File: src/rtl/kmeans_pkg.sv
// Shared k-means types: loader FSM state encoding and width helpers used by the loader and the core.
package kmeans_pkg;

   typedef enum logic [1:0] {
      ST_IDLE = 2'd0,
      ST_LOAD = 2'd1,
      ST_DONE = 2'd2
   } loader_state_e;

   // A counter must reach 2**addr_w, so it needs one bit more than the address.
   function automatic int count_width(input int addr_w);
      return addr_w + 1;
   endfunction

   // Room for 2**addr_w beats of two data_w-bit values each.
   function automatic int checksum_width(input int data_w, input int addr_w);
      return data_w + addr_w + 2;
   endfunction

endpackage

File: src/rtl/kmeans_dp_ram.sv
// Simple dual-port RAM: one write port, one synchronous read-first read port.
module kmeans_dp_ram #(
   parameter int    DW        = 8,
   parameter int    AW        = 8,
   parameter string INIT_FILE = ""
) (
   input  logic          clk,
   input  logic          rst_n,
   input  logic          we,
   input  logic [AW-1:0] wa,
   input  logic [DW-1:0] wd,
   input  logic [AW-1:0] ra,
   output logic [DW-1:0] rd
);

   logic [DW-1:0] mem [2**AW];
   logic [DW-1:0] rd_q;

   always_ff @(posedge clk) begin
      if (we) mem[wa] <= wd;
   end

   // Sampled before the same-edge write lands, so a colliding read sees the old word.
   always_ff @(posedge clk or negedge rst_n) begin
      if (!rst_n) rd_q <= '0;
      else        rd_q <= mem[ra];
   end

   assign rd = rd_q;

endmodule

File: src/rtl/kmeans_k3n2_data_loader.sv
// Point-memory writer for the k-means core: streams qty (d0,d1) points into two RAMs, then pulses kmeans_start.
// Optional feature macro: KMEANS_LOADER_CHECKSUM_EN adds a running checksum output of accepted beats.
module kmeans_k3n2_data_loader
   import kmeans_pkg::*;
#(
   parameter int    data_width               = 8,
   parameter int    input_data_qty_bit_width = 8,
   parameter int    input_data_qty           = 256,
   parameter string mem_d0_init_file         = "./db/d0.txt",
   parameter string mem_d1_init_file         = "./db/d1.txt"
) (
   input  logic                                                  clk,
   input  logic                                                  rst,
   input  logic                                                  load_start,
   input  logic                                                  s_valid,
   output logic                                                  s_ready,
   input  logic [data_width-1:0]                                 s_d0,
   input  logic [data_width-1:0]                                 s_d1,
   input  logic [input_data_qty_bit_width-1:0]                   rd_addr,
   output logic [data_width-1:0]                                 rd_d0,
   output logic [data_width-1:0]                                 rd_d1,
   output logic [count_width(input_data_qty_bit_width)-1:0]      loaded_count,
`ifdef KMEANS_LOADER_CHECKSUM_EN
   output logic [checksum_width(data_width, input_data_qty_bit_width)-1:0] checksum,
`endif
   output logic                                                  busy,
   output logic                                                  done,
   output logic                                                  kmeans_start
);

   localparam int AW = input_data_qty_bit_width;
   localparam int CW = count_width(AW);

   loader_state_e state_q, state_d;
   logic [AW-1:0] wr_addr_q, wr_addr_d;
   logic [CW-1:0] cnt_q, cnt_d;
   logic          start_q, start_d;
   logic          beat, last_beat;

   assign beat      = s_valid & s_ready;
   assign last_beat = (cnt_q == CW'(input_data_qty - 1));

   always_comb begin
      state_d   = state_q;
      wr_addr_d = wr_addr_q;
      cnt_d     = cnt_q;
      start_d   = 1'b0;
      case (state_q)
         ST_IDLE, ST_DONE: begin
            if (load_start) begin
               state_d   = ST_LOAD;
               wr_addr_d = '0;
               cnt_d     = '0;
            end
         end
         ST_LOAD: begin
            if (beat) begin
               wr_addr_d = wr_addr_q + AW'(1);
               cnt_d     = cnt_q + CW'(1);
               if (last_beat) begin
                  state_d = ST_DONE;
                  start_d = 1'b1;
               end
            end
         end
         default: state_d = ST_IDLE;
      endcase
   end

   always_ff @(posedge clk or negedge rst) begin
      if (!rst) begin
         state_q   <= ST_IDLE;
         wr_addr_q <= '0;
         cnt_q     <= '0;
         start_q   <= 1'b0;
      end else begin
         state_q   <= state_d;
         wr_addr_q <= wr_addr_d;
         cnt_q     <= cnt_d;
         start_q   <= start_d;
      end
   end

`ifdef KMEANS_LOADER_CHECKSUM_EN
   localparam int SW = checksum_width(data_width, AW);
   logic [SW-1:0] sum_q, sum_d;

   always_comb begin
      sum_d = sum_q;
      if (state_q != ST_LOAD && load_start) sum_d = '0;
      else if (beat)                        sum_d = sum_q + SW'(s_d0) + SW'(s_d1);
   end

   always_ff @(posedge clk or negedge rst) begin
      if (!rst) sum_q <= '0;
      else      sum_q <= sum_d;
   end

   assign checksum = sum_q;
`endif

   // Ready comes straight off the state flop so the final beat closes the window on the next edge.
   assign s_ready      = (state_q == ST_LOAD);
   assign busy         = (state_q == ST_LOAD);
   assign done         = (state_q == ST_DONE);
   assign kmeans_start = start_q;
   assign loaded_count = cnt_q;

   kmeans_dp_ram #(.DW(data_width), .AW(AW), .INIT_FILE(mem_d0_init_file)) u_ram_d0 (
      .clk   (clk),
      .rst_n (rst),
      .we    (beat),
      .wa    (wr_addr_q),
      .wd    (s_d0),
      .ra    (rd_addr),
      .rd    (rd_d0)
   );

   kmeans_dp_ram #(.DW(data_width), .AW(AW), .INIT_FILE(mem_d1_init_file)) u_ram_d1 (
      .clk   (clk),
      .rst_n (rst),
      .we    (beat),
      .wa    (wr_addr_q),
      .wd    (s_d1),
      .ra    (rd_addr),
      .rd    (rd_d1)
   );

endmodule

File: config.mk
export PLATFORM = asap7
export DESIGN_NAME = kmeans_k3n2_data_loader
export DESIGN_NICKNAME = d
export VERILOG_FILES = /design/src/rtl/kmeans_pkg.sv /design/src/rtl/kmeans_dp_ram.sv /design/src/rtl/kmeans_k3n2_data_loader.sv
export SDC_FILE = /design/constraint.sdc
export NUM_CORES = 2
export LEC_CHECK = 0
export ABC_CLOCK_PERIOD_IN_PS = 610
export BUFFER_PORTS_ARGS = -buffer_cell BUFx2_ASAP7_75t_R
export CORE_ASPECT_RATIO = 1.2
export CORE_MARGIN = 1
export CORE_UTILIZATION = 30
export CORNER = TC
export CTS_CLUSTER_DIAMETER = 25
export CTS_CLUSTER_SIZE = 24
export DETAILED_ROUTE_END_ITERATION = 16
export GPL_TIMING_DRIVEN = 0
export MAX_ROUTING_LAYER = M5
export PLACE_DENSITY = 0.48
export RECOVER_POWER = 100
export SLEW_MARGIN = 0
export SYNTH_ARGS = -nofsm -noshare
export SYNTH_HDL_FRONTEND = slang
export SYNTH_HIERARCHICAL = 1
export SYNTH_MINIMUM_KEEP_SIZE = 0
export SYNTH_SLANG_ARGS = --single-unit
File: constraint.sdc
# times in ps, capacitances in fF
create_clock -name clk -period 610 [get_ports clk]
set_input_delay 0 -clock clk [delete_from_list [all_inputs] [get_ports clk]]
set_output_delay 0 -clock clk [all_outputs]
set_load 5 [all_outputs]
File: asap7_excerpts/config.mk
# From asap7/config.mk (excerpt)
# A value set with ?= is a default, which the design's own settings replace.
export DONT_USE_CELLS          = *x1p*_ASAP7* *xp*_ASAP7*
export DONT_USE_CELLS          += SDF* ICG*
export IO_PLACER_H             ?= M4
export IO_PLACER_V             ?= M5
export PLACE_DENSITY ?= 0.60
export MIN_ROUTING_LAYER       ?= M2
export MIN_CLK_ROUTING_LAYER   ?= M4
export MAX_ROUTING_LAYER       ?= M7
File: asap7_excerpts/tech.lef
# From asap7/lef/asap7_tech_1x_201209.lef (excerpt)
LAYER M2
  TYPE ROUTING ;
  DIRECTION HORIZONTAL ;
  WIDTH 0.018 ;
  PITCH 0.045 0.036 ;
END M2
LAYER M3
  TYPE ROUTING ;
  DIRECTION VERTICAL ;
  PITCH 0.036 ;
  WIDTH 0.018 ;
END M3
LAYER M4
  TYPE ROUTING ;
  DIRECTION HORIZONTAL ;
  PITCH 0.048 ;
  WIDTH 0.024 ;
END M4
LAYER M5
  TYPE ROUTING ;
  DIRECTION VERTICAL ;
  PITCH 0.048 ;
  WIDTH 0.024 ;
END M5
LAYER M6
  TYPE ROUTING ;
  DIRECTION HORIZONTAL ;
  PITCH 0.064 ;
  WIDTH 0.032 ;
END M6
LAYER M7
  TYPE ROUTING ;
  DIRECTION VERTICAL ;
  PITCH 0.064 ;
  WIDTH 0.032 ;
  TYPE ROUTING ;
  DIRECTION VERTICAL ;
END M7
# From asap7/lef/asap7sc7p5t_28_R_1x_220121a.lef (excerpt)
SITE asap7sc7p5t
  CLASS CORE ;
  SIZE 0.054 BY 0.270 ;
END asap7sc7p5t
File: asap7_excerpts/setRC.tcl
# From asap7/setRC.tcl (excerpt)
# Resistance in kohm and capacitance in fF, per um of wire. Final timing uses extracted values instead.
set_layer_rc -layer M2 -resistance 4.62311E-02 -capacitance 1.84542E-01
set_layer_rc -layer M3 -resistance 3.63251E-02 -capacitance 1.53955E-01
set_layer_rc -layer M4 -resistance 2.03083E-02 -capacitance 1.89434E-01
set_layer_rc -layer M5 -resistance 1.93005E-02 -capacitance 1.71593E-01
set_layer_rc -layer M6 -resistance 1.18619E-02 -capacitance 1.76146E-01
set_layer_rc -layer M7 -resistance 1.25311E-02 -capacitance 1.47030E-01
set_wire_rc -signal -resistance 3.23151E-02 -capacitance 1.73323E-01
set_wire_rc -clock -resistance 5.13971E-02 -capacitance 1.44549E-01
File: asap7_excerpts/cells.lib
/* Parts of the Liberty data used for synthesis and timing (excerpt, values as in the source). It
   holds, for a selection of cell families, the type with the most instances after synthesis. It
   also covers part of the worst setup path after layout. Delay tables are given for some arcs of
   that path, cut to the rows and columns near its slews and loads. Units and nominal conditions,
   the same in each file, are given once. Other cells, attributes and tables are omitted. */
/* asap7/lib/NLDM/asap7sc7p5t_AO_RVT_TT_nldm_211120.lib.gz */
library (asap7sc7p5t_AO_RVT_TT_nldm_211120) {
  delay_model : table_lookup;
  capacitive_load_unit (1,ff);
  leakage_power_unit : "1pW";
  time_unit : "1ps";
  voltage_unit : "1V";
  input_threshold_pct_fall : 50;
  input_threshold_pct_rise : 50;
  nom_temperature : 25;
  nom_voltage : 0.7;
  output_threshold_pct_fall : 50;
  output_threshold_pct_rise : 50;
  slew_lower_threshold_pct_fall : 10;
  slew_lower_threshold_pct_rise : 10;
  slew_upper_threshold_pct_fall : 90;
  slew_upper_threshold_pct_rise : 90;
  operating_conditions (PVT_0P7V_25C) {
    process : 1;
    temperature : 25;
    voltage : 0.7;
  }
  cell (AO21x1_ASAP7_75t_R) {
    area : 0.08748;
    leakage_power () {
      value : 121.333;
    }
    pin (Y) {
      direction : output;
      function : "(A1 * A2) + (B)";
    }
    pin (A1) {
      direction : input;
      capacitance : 0.556025;
    }
    pin (A2) {
      direction : input;
      capacitance : 0.57002;
    }
    pin (B) {
      direction : input;
      capacitance : 0.570737;
    }
  }
}
/* asap7/lib/NLDM/asap7sc7p5t_INVBUF_RVT_TT_nldm_220122.lib.gz */
library (asap7sc7p5t_INVBUF_RVT_TT_nldm_211120) {
  lu_table_template (delay_template_7x7_x1) {
    variable_1 : input_net_transition;
    variable_2 : total_output_net_capacitance;
  }
  cell (BUFx2_ASAP7_75t_R) {
    area : 0.0729;
    leakage_power () {
      value : 136.426;
    }
    pin (Y) {
      direction : output;
      function : "A";
      timing () {
        related_pin : "A";
        timing_sense : positive_unate;
        timing_type : combinational;
        cell_rise (delay_template_7x7_x1) {
          index_1 ("40, 80, 160");
          index_2 ("2.88, 5.76, 11.52");
          values ( \
            "31.04, 37.1229, 48.6769", \
            "38.488, 44.615, 56.2311", \
            "48.4698, 54.6971, 66.3408" \
          );
        }
      }
    }
    pin (A) {
      direction : input;
      capacitance : 0.534279;
    }
  }
  cell (INVx1_ASAP7_75t_R) {
    area : 0.04374;
    pin (Y) {
      direction : output;
      function : "!A";
      timing () {
        related_pin : "A";
        timing_sense : negative_unate;
        timing_type : combinational;
        cell_rise (delay_template_7x7_x1) {
          index_1 ("20, 40, 80");
          index_2 ("23.04, 46.08");
          values ( \
            "100.506, 191.151", \
            "107.798, 198.791", \
            "123.03, 213.516" \
          );
        }
      }
    }
    pin (A) {
      direction : input;
      capacitance : 0.619928;
    }
  }
}
/* asap7/lib/NLDM/asap7sc7p5t_SEQ_RVT_TT_nldm_220123.lib */
library (asap7sc7p5t_SEQ_RVT_TT_nldm_220123) {
  lu_table_template (delay_template_7x7) {
    variable_1 : input_net_transition;
    variable_2 : total_output_net_capacitance;
  }
  cell (DFFASRHQNx1_ASAP7_75t_R) {
    area : 0.37908;
    pin (QN) {
      direction : output;
      function : "IQN";
      timing () {
        related_pin : "CLK";
        timing_sense : non_unate;
        timing_type : rising_edge;
        cell_fall (delay_template_7x7) {
          index_1 ("10, 20");
          index_2 ("1.44, 2.88");
          values ( \
            "59.8579, 68.9454", \
            "63.2169, 72.3062" \
          );
        }
      }
    }
    pin (CLK) {
      direction : input;
      capacitance : 0.462899;
    }
    pin (D) {
      direction : input;
      capacitance : 0.561679;
    }
    pin (RESETN) {
      direction : input;
      capacitance : 0.73979;
    }
    pin (SETN) {
      direction : input;
      capacitance : 1.07945;
    }
    ff (IQN,IQNN) {
      clear : "!SETN";
      clocked_on : "CLK";
      next_state : "!D";
      preset : "!RESETN";
    }
  }
  cell (DFFHQNx1_ASAP7_75t_R) {
    area : 0.2916;
    leakage_power () {
      value : 229.737;
    }
    pin (QN) {
      direction : output;
      function : "IQN";
    }
    pin (CLK) {
      direction : input;
      capacitance : 0.474736;
    }
    pin (D) {
      direction : input;
      capacitance : 0.558822;
    }
    ff (IQN,IQNN) {
      clocked_on : "CLK";
      next_state : "!D";
    }
  }
}
/* asap7/lib/NLDM/asap7sc7p5t_SIMPLE_RVT_TT_nldm_211120.lib.gz */
library (asap7sc7p5t_SIMPLE_RVT_TT_nldm_211120) {
  lu_table_template (delay_template_7x7_x1) {
    variable_1 : input_net_transition;
    variable_2 : total_output_net_capacitance;
  }
  cell (NAND2x1_ASAP7_75t_R) {
    area : 0.08748;
    pin (Y) {
      direction : output;
      function : "(!A) + (!B)";
      timing () {
        related_pin : "B";
        timing_sense : negative_unate;
        timing_type : combinational;
        cell_rise (delay_template_7x7_x1) {
          index_1 ("20, 40, 80, 160");
          index_2 ("5.76, 11.52");
          values ( \
            "34.1504, 57.0868", \
            "41.8162, 64.6018", \
            "55.8825, 79.3889", \
            "77.1194, 108.249" \
          );
        }
      }
    }
    pin (A) {
      direction : input;
      capacitance : 0.990183;
    }
    pin (B) {
      direction : input;
      capacitance : 0.990331;
    }
  }
  cell (NOR2x1_ASAP7_75t_R) {
    area : 0.08748;
    leakage_power () {
      value : 82.0628;
    }
    pin (Y) {
      direction : output;
      function : "(!A * !B)";
      timing () {
        related_pin : "A";
        timing_sense : negative_unate;
        timing_type : combinational;
        cell_fall (delay_template_7x7_x1) {
          index_1 ("80, 160, 320");
          index_2 ("11.52, 23.04, 46.08");
          values ( \
            "71.2877, 108.57, 182.611", \
            "96.1583, 137.733, 211.773", \
            "130.264, 186.34, 269.013" \
          );
        }
      }
    }
    pin (A) {
      direction : input;
      capacitance : 1.00136;
    }
    pin (B) {
      direction : input;
      capacitance : 1.01718;
    }
  }
}
## Use of the excerpt's cells after synthesis

Cells by type:

| cell | count | area (sq um) |
|---|---|---|
| AO21x1 | 5346 | 467.668 |
| DFFHQNx1 | 4096 | 1194.394 |
| NOR2x1 | 3939 | 344.584 |
| BUFx2 | 1860 | 135.594 |
| NAND2x1 | 1184 | 103.576 |
| INVx1 | 913 | 39.935 |
| DFFASRHQNx1 | 36 | 13.647 |
| other types (34) | 4857 | 510.125 |
| all cells | 22231 | 2809.522 |

## Slew, load and delay along the final worst setup path

Loads are pin plus wire capacitance. Wire resistance can move a delay away from a plain table lookup.

- Kind: flip-flop to flip-flop
- Clock arrival at the launching flip-flop: 139.9 ps

Arcs:

| cell | pins | edge in and out | input wire delay (ps) | input slew (ps) | fanout | load (fF) | cell delay (ps) | arrival at the output (ps) |
|---|---|---|---|---|---|---|---|---|
| DFFASRHQNx1 | CLK->QN | rise->fall | 0.0 | 18.9 | 3 | 1.99 | 66.2 | 206.1 |
| INVx1 | A->Y | fall->rise | 0.2 | 32.4 | 14 | 31.07 | 125.0 | 331.2 |
| NOR2x1 | A->Y | rise->fall | 14.7 | 302.9 | 10 | 16.13 | 146.6 | 492.5 |
| AND2x2 | B->Y | fall->fall | 3.8 | 185.3 | 9 | 11.21 | 73.6 | 569.9 |
| BUFx2 | A->Y | fall->fall | 4.2 | 50.4 | 10 | 14.38 | 52.6 | 626.7 |
| NAND2x1 | B->Y | fall->rise | 5.1 | 60.4 | 7 | 9.02 | 60.7 | 692.4 |
| BUFx2 | A->Y | rise->rise | 3.6 | 111.2 | 10 | 9.37 | 55.2 | 751.2 |
| OA21x2 | A2->Y | rise->rise | 0.4 | 48.4 | 1 | 0.61 | 29.8 | 781.4 |

- Data arrival time: 781.4 ps
- Data required time: 744.0 ps
- Path slack: -37.4 ps

==> qor.csv <==
stage,metric,value,unit
status,run_status,"complete, but fails checks",
status,violations,setup timing,
synth,synth_seq_cells,4132,
route,viasPerCell,11.0,
worst_setup_path,crit_type,reg -> reg,
power,power_leakage,2.79,uW
placement,gp_congestion,0.896,
power,ir_drop,4120,uV
route,ant_nets,0,
global_routing,grt_max_degree,26,
route,totalWireLength,175,mm
worst_setup_path,worstPathRequired,744,ps
clock_network,cts_made_buffers,194,
die,core-area,9340,sq um
layout,multi_input_area,1400,sq um
route,wl_per_cell,7.24,microns
worst_setup_path,end_kind,flip-flop,
clock_network,cts_root_buf,BUFx24,
die,num_rows,392,
layout,final_cells,24140,
synth,synth_top_cell_by_area,DFFHQNx1,
synth,ys_seq_area_frac,0.430,
layout,antenna_cells,0,
timing,hold_violations,0,
die,initial_core_util,0.301,
worst_setup_path,cp_max_fo,14,
worst_setup_path,rrSetupSlack,-37,ps
clock_network,clkLatencyLatePin,155,ps
die,die_h,108,microns
timing,relSlewSlack,0.0224,
worst_setup_path,critPathSlowestCell,NOR2x1,
worst_setup_path,crit_path_frequent_cell,BUFx2,
clock_network,cts_tree,built,
job,max_cap_viol_count,0,
timing,rsz0062_at_grt,yes,
timing,period_minus_slack,647,ps
die,die_x,90.3,microns
synth,synth_cell_types,41,
clock_network,ctsLongestPathBuffers,4,
synth,ys.flop_type,DFFHQNx1,
layout,final_cell_area,2960,sq um
clock_network,cts.clk_slew.worst_paths,19,ps
timing,post-route-period-util,1.06,
worst_setup_path,crit_path_max_incr_delay,147,ps
clock_network,clock-sinks,4132,
clock_network,h-tree-depth,4,
route,drcViolationCount,0,
layout,layout-drive-gt1-share,0.262,
timing,worstMarginPinSlew,313,ps
timing,drv_slew,0,
placement,placed_cell_area,2850,sq um
worst_setup_path,startpoint_type,flip-flop,
timing,holdWs,48.2,ps
layout,nets,22774,
placement,port_buffers,35,
layout,seqCellArea,1210,sq um
route,num_vias,264758,
placement,pre_cts_slack,-125,ps
global_routing,grt-ovfl-total,0,
synth,netlist.area_leader.share,0.425,
power,power.density,6340,nW/um^2
route,dr.pass1.iters,6,
layout,fill_cells,43475,
synth,syn_avg_cell_area,0.126,sq um
timing,setup_ws,-37.4,ps
placement,placed_cells,23676,
die,fp.dieArea,9760,sq um
worst_setup_path,cp.arrival,781,ps
timing,fin_skew,13.3,ps
min_path,hold_class,in -> async,
die,ios,57,
timing,fmax,1.54,GHz
layout,area_delta_synth_final,5.43,%
global_routing,grt_pass1_wl,209,mm
placement,dp_hpwl,121,mm
synth,ys_top_cells_by_area,"DFFHQNx1 (43%), AO21x1 (17%), NOR2x1 (12%), OA211x2 (5.2%), BUFx2 (4.8%)",
synth,async_flop_share,0.00871,
synth,yosysWarnings,34,
worst_setup_path,worstPathCellList,INVx1 > NOR2x1 > AND2x2 > BUFx2 > NAND2x1 > BUFx2 > OA21x2,
synth,synthCells,22231,
power,totalPowerFinal,18800,uW
global_routing,grt_pass1_vias,184695,
synth,syn_area,2810,sq um
timing,setup_viol,379,
global_routing,track_usage,0.264,
route,drt-initial-drc-count,7625,
-- area by class of cell --
| type | instances | area share |
|---|---|---|
| inverter | 920 | 0.0136 |
| timing repair buffer | 286 | 0.00705 |
| buffer | 2078 | 0.0534 |
| clock inverter | 7 | 0.000640 |
| multi-input combinational | 15098 | 0.474 |
| sequential | 4132 | 0.408 |
| tap | 1375 | 0.0135 |
| tie | 36 | 0.000532 |
| clock buffer | 208 | 0.0296 |
-- final timing paths --
kind                                          startpoint                             to  depth (start not counted)
setup / recovery                wr_addr_q[6]$_DFFE_PN0P_  u_ram_d1/mem[51][3]$_DFFE_PP_                          7
hold / removal                                       rst       u_ram_d0/rd[6]$_DFF_PN0_                         13
setup reg to reg                wr_addr_q[6]$_DFFE_PN0P_  u_ram_d1/mem[51][3]$_DFFE_PP_                          7
hold reg to reg            u_ram_d1/mem[60][5]$_DFFE_PP_  u_ram_d1/mem[60][5]$_DFFE_PP_                          1
max in group asynchronous                            rst       u_ram_d1/rd[0]$_DFF_PN0_                         15
min in group clk                                 s_valid       wr_addr_q[4]$_DFFE_PN0P_                         11
-- critical path, delay by kind of cell, from the launching register on --
family	cells	cell delay, ps
buffers and inverters	3	233
AND/OR/NAND/NOR	3	281
AO/OA/AOI/OAI	1	30
flip-flops	1	66
-- cells in the final DEF, fill, tap and decap left out, types with 199 or more instances in the layout --
| cell | synthesis | final |
|---|---|---|
| AND2x2 | 1335 | 1332 |
| AND3x1 | 323 | 323 |
| AO21x1 | 5346 | 5346 |
| BUFx2 | 1860 | 2146 |
| BUFx24 | 0 | 199 |
| DFFHQNx1 | 4096 | 4096 |
| INVx1 | 913 | 912 |
| NAND2x1 | 1184 | 1184 |
| NOR2x1 | 3939 | 3937 |
| OA211x2 | 1246 | 1246 |
| OA21x2 | 329 | 329 |
| OR2x2 | 366 | 366 |
| OR3x1 | 220 | 220 |
-- layer usage --
layer,global-route usage,wire length (microns)
M7,-,0
M6,-,0
M5,0.0807,12300
M4,0.0824,24700
M3,0.436,85900
M2,0.388,51900
-- what timing repair did --
| item | 4_1_cts | 5_1_grt |
|---|---|---|
| pin swaps | 0 | 1 |
| endpoints found under the hold margin | 4168 | 0 |
| hold buffers | 247 | 0 |
| setup endpoints to repair | 839 | 258 |
| setup buffers | 0 | 2 |
| gates resized for setup | 21 | 19 |
-- kinds of logic after synthesis --
| group | after synthesis | share of synthesized area |
|---|---|---|
| AOI/OAI and AO/OA | 7602 | 0.265 |
| buffers and inverters | 2998 | 0.0706 |
| DFF | 4132 | 0.430 |
| other | 3 | 0.0000467 |
| and+or+nand+nor | 7496 | 0.234 |
-- flip-flops by register name (all words and copies together) (netlist names) --
register	cells
u_ram_d1/rd	8
kmeans_start	1
loaded_count	9
u_ram_d0/mem	2048
u_ram_d1/mem	2048
state_q	2
u_ram_d0/rd	8
wr_addr_q	8
-- synth_stat cells, types with 3 or more instances --
cell and number:
AO32x1 16, BUFx12f 10, AND2x2 1335, BUFx6f 22, AOI21x1 108, OR5x1 20, OR3x1 220, BUFx3 172
AOI211x1 154, OA211x2 1246, OAI21x1 120, AO33x2 18, INVx2 7, AND5x1 4, AO21x1 5346, BUFx4f 14
OR4x1 76, NAND2x1 1184, NOR2x1 3939, INVx1 913, AO22x1 3, OA21x2 329, TIEHIx1 3, DFFHQNx1 4096
AND4x1 26, OA222x2 16, DFFASRHQNx1 36, AO221x1 72, BUFx2 1860, NOR3x1 3, OR2x2 366, OA22x2 6
OAI22x1 104, OA31x2 6, OA33x2 48, AND3x1 323
-- report_power, final --
| part | internal [uW] | total (uW) | switching [uW] |
|---|---|---|---|
| logic | 1210 | 3510 | 2300 |
| clock network | 3290 | 6230 | 2940 |
| registers | 8730 | 9040 | 306 |
-- metrics by stage --
step | setup TNS [ps] | utilization
2_1_floorplan | 0 | -
3_3_place_gp | -28005 | 0.305
3_5_place_dp | -28637 | 0.305
4_1_cts | -0.131 | 0.317
5_1_grt | -320 | 0.317
6_report | -3966 | 0.317
No activity file was read; power rests on OpenSTA's default activity.
